### config.mk
export PLATFORM = asap7
export DESIGN_NAME = inference_controller
export DESIGN_NICKNAME = d
export VERILOG_FILES = /design/src/rtl/inference_controller_pkg.sv /design/src/rtl/inference_controller_argmax_scanner.sv /design/src/rtl/inference_controller.sv
export SDC_FILE = /design/constraint.sdc
export NUM_CORES = 1
export LEC_CHECK = 0
export ABC_AREA = 0
export BUFFER_PORTS_ARGS = -buffer_cell BUFx2_ASAP7_75t_R
export CORE_MARGIN = 0.75
export CORE_UTILIZATION = 46
export CORNER = BC
export DETAILED_ROUTE_END_ITERATION = 8
export GPL_ROUTABILITY_DRIVEN = 0
export GPL_TIMING_DRIVEN = 0
export PLACE_DENSITY = 0.73
export SKIP_LAST_GASP = 1
export SYNTH_ARGS = -nofsm -noshare
export SYNTH_HDL_FRONTEND = slang
export SYNTH_HIERARCHICAL = 1
export SYNTH_MINIMUM_KEEP_SIZE = 0
export SYNTH_SLANG_ARGS = --single-unit
export TNS_END_PERCENT = 10
### constraint.sdc
# times in ps, capacitances in fF
create_clock -name clock -period 400 [get_ports clock]
set_input_delay 60 -clock clock [delete_from_list [all_inputs] [get_ports clock]]
set_output_delay 60 -clock clock [all_outputs]
set_load 1 [all_outputs]
### src/rtl/inference_controller_pkg.sv
// Shared types for the inference sequencer: fixed-point element, FSM states and index sizing.
package inference_controller_pkg;

  localparam int FP_W    = 16;
  localparam int FP_FRAC = 8;

  typedef logic signed [FP_W-1:0] fixed_point;

  typedef enum logic [2:0] {
    IDLE,
    LAUNCH,
    WAIT,
    ARGMAX,
    RESULT
  } controller_state;

  function automatic int argmax_index_width(input int n);
    return (n > 1) ? $clog2(n) : 1;
  endfunction

endpackage

### src/rtl/inference_controller_argmax_scanner.sv
// Sequential argmax: loads a vector on start, then compares one element per cycle.
// done marks the cycle examining the last element; index/value already include that element.
module argmax_scanner
  import inference_controller_pkg::*;
#(
  parameter int N  = 10,
  parameter int IW = argmax_index_width(N)
) (
  input  logic              clock,
  input  logic              reset,
  input  logic              start,
  input  logic [N*FP_W-1:0] vector,
  output logic              done,
  output logic [IW-1:0]     index,
  output logic [FP_W-1:0]   value
);

  fixed_point    vec_q [N];
  fixed_point    best_q;
  logic [IW-1:0] idx_q;
  logic [IW-1:0] pos_q;
  logic          active_q;

  fixed_point cand;
  logic       take;

  // Strictly-greater replacement keeps the lowest index on ties.
  always_comb begin
    cand  = vec_q[pos_q];
    take  = active_q && (cand > best_q);
    index = take ? pos_q : idx_q;
    value = take ? cand : best_q;
    done  = active_q && (pos_q == IW'(N - 1));
  end

  always_ff @(posedge clock or negedge reset) begin
    if (!reset) begin
      for (int k = 0; k < N; k++) vec_q[k] <= '0;
      best_q   <= '0;
      idx_q    <= '0;
      pos_q    <= '0;
      active_q <= 1'b0;
    end else if (start) begin
      for (int k = 0; k < N; k++) vec_q[k] <= vector[k*FP_W +: FP_W];
      best_q   <= vector[FP_W-1:0];
      idx_q    <= '0;
      pos_q    <= IW'(1);
      active_q <= (N > 1);
    end else if (active_q) begin
      best_q <= value;
      idx_q  <= index;
      pos_q  <= pos_q + 1'b1;
      if (done) active_q <= 1'b0;
    end
  end

endmodule

### src/rtl/inference_controller.sv
// Host-side sequencer for the neural_network datapath: capture, launch, watchdog wait,
// argmax scan and result handshake; one frame in flight, no input buffering.
module inference_controller
  import inference_controller_pkg::*;
#(
  parameter  int NUM_INPUTS     = 10,
  parameter  int NUM_OUTPUTS    = 10,
  parameter  int TIMEOUT_CYCLES = 4096,
  localparam int IW             = argmax_index_width(NUM_OUTPUTS),
  localparam int WDW            = $clog2(TIMEOUT_CYCLES)
) (
  input  logic                          clock,
  input  logic                          reset,
  input  logic                          in_valid,
  output logic                          in_ready,
  input  logic [NUM_INPUTS*FP_W-1:0]    in_data,
  output logic [NUM_INPUTS*FP_W-1:0]    nn_inputs,
  output logic                          nn_inputs_ready,
  input  logic [NUM_OUTPUTS*FP_W-1:0]   nn_outputs,
  input  logic                          nn_outputs_ready,
  output logic                          result_valid,
  input  logic                          result_ready,
  output logic [IW-1:0]                 result_class,
  output logic [FP_W-1:0]               result_score,
  output logic                          result_timeout,
  output logic                          busy,
  output logic [15:0]                   frame_count
);

  controller_state               state_q;
  logic                          in_ready_q;
  logic [NUM_INPUTS*FP_W-1:0]    nn_inputs_q;
  logic                          launch_q;
  logic [WDW-1:0]                wd_q;
  logic                          result_valid_q;
  logic [IW-1:0]                 result_class_q;
  logic [FP_W-1:0]               result_score_q;
  logic                          result_timeout_q;
  logic [15:0]                   frame_count_q;

  logic            scan_start;
  logic            scan_done;
  logic [IW-1:0]   scan_index;
  logic [FP_W-1:0] scan_value;

  assign scan_start = (state_q == WAIT) && nn_outputs_ready;

  argmax_scanner #(
    .N  (NUM_OUTPUTS),
    .IW (IW)
  ) u_scanner (
    .clock  (clock),
    .reset  (reset),
    .start  (scan_start),
    .vector (nn_outputs),
    .done   (scan_done),
    .index  (scan_index),
    .value  (scan_value)
  );

  always_ff @(posedge clock or negedge reset) begin
    if (!reset) begin
      state_q          <= IDLE;
      in_ready_q       <= 1'b0;
      nn_inputs_q      <= '0;
      launch_q         <= 1'b0;
      wd_q             <= '0;
      result_valid_q   <= 1'b0;
      result_class_q   <= '0;
      result_score_q   <= '0;
      result_timeout_q <= 1'b0;
      frame_count_q    <= '0;
    end else begin
      launch_q <= 1'b0;
      case (state_q)
        IDLE: begin
          if (in_valid && in_ready_q) begin
            nn_inputs_q <= in_data;
            in_ready_q  <= 1'b0;
            launch_q    <= 1'b1;
            state_q     <= LAUNCH;
          end else begin
            in_ready_q <= 1'b1;
          end
        end
        LAUNCH: begin
          wd_q    <= '0;
          state_q <= WAIT;
        end
        WAIT: begin
          wd_q <= wd_q + 1'b1;
          // Completion wins over a watchdog expiry in the same cycle.
          if (nn_outputs_ready) begin
            if (NUM_OUTPUTS > 1) begin
              state_q <= ARGMAX;
            end else begin
              result_valid_q   <= 1'b1;
              result_timeout_q <= 1'b0;
              result_class_q   <= '0;
              result_score_q   <= nn_outputs[FP_W-1:0];
              state_q          <= RESULT;
            end
          end else if (wd_q == WDW'(TIMEOUT_CYCLES - 1)) begin
            result_valid_q   <= 1'b1;
            result_timeout_q <= 1'b1;
            result_class_q   <= '0;
            result_score_q   <= '0;
            state_q          <= RESULT;
          end
        end
        ARGMAX: begin
          if (scan_done) begin
            result_valid_q   <= 1'b1;
            result_timeout_q <= 1'b0;
            result_class_q   <= scan_index;
            result_score_q   <= scan_value;
            state_q          <= RESULT;
          end
        end
        RESULT: begin
          if (result_ready) begin
            result_valid_q <= 1'b0;
            frame_count_q  <= frame_count_q + 16'd1;
            in_ready_q     <= 1'b1;
            state_q        <= IDLE;
          end
        end
        default: state_q <= IDLE;
      endcase
    end
  end

  assign in_ready        = in_ready_q;
  assign nn_inputs       = nn_inputs_q;
  assign nn_inputs_ready = launch_q;
  assign result_valid    = result_valid_q;
  assign result_class    = result_class_q;
  assign result_score    = result_score_q;
  assign result_timeout  = result_timeout_q;
  assign busy            = (state_q != IDLE);
  assign frame_count     = frame_count_q;

endmodule

==> impl.org <==
** Yosys
- For this run, the number of Yosys warnings is 33.
- The cell area that synthesis handed to floorplanning was roughly 300 um^2.
- Counting distinct cell types in the post-synthesis netlist gives 44.
- The average instance in the mapped netlist occupies 0.146 um^2.
- Counting flops with an async set or reset pin after synthesis yields a share of 100%.
- Of the synthesized area, sequential elements account for 51.6%.
- After technology mapping, the gate count stands at 2015.
- Among all flip-flop cells after synthesis, the most frequent one is DFFASRHQNx1.
- Number of register bits inferred by synthesis :: 400

** Clock tree
- Inserted Clock Buffers :: 22
- Clock-pin slew reported for the worst setup and hold paths after clock tree synthesis :: between 10 and 15 ps
- Clk sink count :: 400
- CTS built an H-tree with a depth of 1.
- CTS tree :: built
- At the later pin of the worst-skew pair, clock insertion delay measures 73 ps.
- Root buffer selected by CTS :: BUFx8
- Number of buffers between clock root and the deepest sink :: 3

** Finish
- The library cell used most frequently in the layout, excluding fill and tap cells, is BUFx2.
- Area delta synth->final :: 29.4%
- At the end of the flow, the number of nets in the layout was between 3000 and 4000.
- The repair_antennas step left the layout with diodes totalling 0.
- Share of post-route cells with drive strength above 1 :: a little over two fifths
- The count of cells in the finished layout, fillers not included, comes to 3358.
- Most used cells in the layout excluding fill and tap cells :: 732 x BUFx2, 400 x DFFASRHQNx1, 400 x TIEHIx1
- Once layout is complete, the utilization of the core stands at between 60% and 70%.

** Global route
- Maximum number of pins on one net before global-route repair :: 90
- Total overflow reported by the global router :: 0
- The first global-routing pass estimated roughly 12000 um of wire.
- The number of global-route vias before repair came to 21000.
- Total global routing track utilization :: 14.1%

** Worst setup path
- At the worst endpoint, the required time is 455 ps.
- The critical path goes through BUFx6f, BUFx4f, BUFx6f, OA211x2, OR3x1, AO32x2, MAJx2, AO32x1, AO21x1, AOI211x1, BUFx6f, NOR2x2, BUFx6f, BUFx12f, AOI21x1, AND5x1, OR2x2, OA31x2.
- Worst endpoint data arrival time :: 481 ps
- Worst path most repeated cell :: BUFx6f
- Endpoint kind of the worst setup timing path :: flop
- Max FO, Critical Path :: 10
- On the worst path, the slowest cell contributes a delay of 42 ps.
- STA classifies the critical path startpoint as a flop.
- The critical path is of the flop to flop type.
- The largest individual stage delay along the critical path comes from the cell DFFASRHQNx1.

** Route
- DRC violation total after the first TritonRoute iteration :: 634
- DR DRC count :: 0
- Post-DRT Antenna Nets :: 0
- Total detailed-routing wirelength :: around 8700 um
- Mean number of vias per cell :: approximately 7.0
- Pre-antenna DRT Iters :: 6
- Dividing the detail-routed wire length by the instance count gives 2.58 um.
- Vias after detailed routing :: 23700

** Timing
- Hold slack :: 3.80 ps
- Final setup viols :: 19
- The number of slew-limit violations in the final report was 0.
- At the pin with the least slew margin, the transition time is 237 ps.
- Post-layout minimum cycle time :: 425 ps
- Between clock sinks in the finished design, the worst skew comes to 10.1 ps.
- Setup repair after global routing could not meet its margin everywhere.
- Setup slack on the critical path of the routed design comes to -25.1 ps.
- Max_slew headroom :: 26.0%
- Final number of hold-violating endpoints :: 0
- Timing would allow up to 2.35 GHz.
- Period utilisation layout :: 106%

** Power and ir drop
- Pwr dens :: 24400 nW/um^2
- Leak Pwr :: 186 nW
- Summing internal, switching and leakage power gives 9.26 mW.
- VDD sags by at most 8.72 mV.

** Die
- The core region is 633 um^2.
- Count of standard-cell rows :: between 90 and 100
- Die H :: around 27 um
- Starting utilization of the core area :: 46.4%
- The die covers 717 um^2.
- Ports :: about 530
- Overall die width :: between 20 and 30 um

** Place
- Post-placement cell count :: 3175
- Once detailed placement completed, the half-perimeter wirelength came to 6770 um.
- Port buffering added 525 buffers.

** Job
- Max-cap violation count :: 0

** Worst hold path
- Path class of the lowest-slack min-delay path :: input pin to flop

** Status
- Run status :: finished with violations
- The checks that failed: setup timing.
critical path: cells and delay by family (launching register included):
kind,cells,cell delay (ps)
AO/OA/AOI/OAI,7,141
adder cells (fa/ha/maj),1,25
buffers and inverters,6,108
flip-flops,1,42
AND/OR/NAND/NOR,4,81
layout make-up:
type	instances	area [um^2]
buffer	137	12.9
clock buffer	31	8.11
clock inverter	9	0.729
fill	3227	253
inverter	280	12.3
multi-input combinational	1195	119
sequential	400	152
tap	233	6.79
tie	400	17.5
timing repair buffer	673	51.1
stage by stage:
stage | setup WS (ps) | instance area [um^2] | TNS (ps)
after floorplan | -7.65 | 312 | -128
after global placement | -182 | 357 | -61111
after detailed placement | -60.3 | 358 | -1088
after CTS | -16.3 | 379 | -278
after global routing | -33.0 | 380 | -599
final | -25.1 | 380 | -388
cell families after synthesis:
family	after synthesis	share of synthesized area, %
AND/OR/NAND/NOR	573	17.6
other	2	0.0298
adder cells (fa/ha/maj)	4	0.179
XOR/XNOR	30	1.64
flip-flops	400	51.6
AO/OA/AOI/OAI	588	20.8
buffers and inverters	418	8.19
routing by layer:
metal	vias up	GRT usage [%]	wire length, um
M7	-	0	0
M6	0	0	0
M5	2	3.26	359
M4	341	5.78	1430
M3	2131	29.1	4180
M2	12800	31.1	2710
M1	8347	-	-
cell usage after synthesis (2+ instances only):
cell,number,share of area [%]
AOI21x1,24,0.95
OR5x1,4,0.16
AND5x1,20,0.79
AO221x1,25,1.2
OAI21x1,8,0.32
OA22x2,4,0.20
AND2x2,259,7.7
BUFx6f,11,0.55
BUFx4f,12,0.48
AO22x1,8,0.36
DFFASRHQNx1,400,52
AO21x1,383,11
NAND2x1,54,1.6
INVx1,278,4.1
OR4x1,13,0.45
XNOR2x2,28,1.5
AOI221x1,2,0.14
AOI211x1,8,0.48
AOI22x1,4,0.20
OR2x2,30,0.89
AO32x1,8,0.32
BUFx3,14,0.42
AND3x1,8,0.24
OR3x1,29,0.86
AND4x1,5,0.17
OA21x2,35,1.2
OA33x2,3,0.15
OA31x2,21,1.6
OAI22x1,5,0.25
NOR2x1,147,4.4
OA211x2,49,1.9
TIEHIx1,2,0.030
MAJx2,4,0.18
BUFx2,100,2.5
sequential cells by signal, indices dropped and copies added, names as in the netlist:
register	cells
nn_inputs	160
u_scanner/vec_q	160
frame_count	16
result_score	16
u_scanner/best_q	16
wd_q	12
result_class	4
u_scanner/idx_q	4
u_scanner/pos_q	4
state_q	3
in_ready	1
nn_inputs_ready	1
result_timeout	1
result_valid	1
u_scanner/active_q	1
final timing paths:
| path | start | end | slack (ps) | cells past startpoint |
|---|---|---|---|---|
| hold reg to reg | wd_q[11] | wd_q[11] | 39 | 1 |
| setup reg to reg | u_scanner/pos_q[0] | result_score[1] | -25 | 18 |
| hold / removal | nn_outputs[10] | u_scanner/vec_q[154] | 4 | 2 |
| setup / recovery | u_scanner/pos_q[0] | result_score[1] | -25 | 18 |
| max in group asynchronous | reset | u_scanner/vec_q[33] | 211 | 4 |
| min in group asynchronous | reset | nn_inputs[22] | 4 | 2 |
what timing repair did:
| action | CTS | global route |
|---|---|---|
| endpoints found under the setup margin | 19 | 19 |
| endpoints found under the hold margin | 107 | 14 |
| setup buffers | 28 | 1 |
| hold buffers | 97 | 14 |
| pin swaps | 16 | 7 |
| gates resized for setup | 38 | 2 |
| gates cloned | 3 | 1 |
power breakdown:
| part | leakage (nW) | internal [mW] | switching (mW) |
|---|---|---|---|
| combinational | 132 | 2.70 | 2.61 |
| sequential | 45.3 | 2.45 | 0.381 |
| clock | 8.51 | 0.579 | 0.542 |
| total | 186 | 5.73 | 3.54 |
No activity file was read; power rests on OpenSTA's default activity.
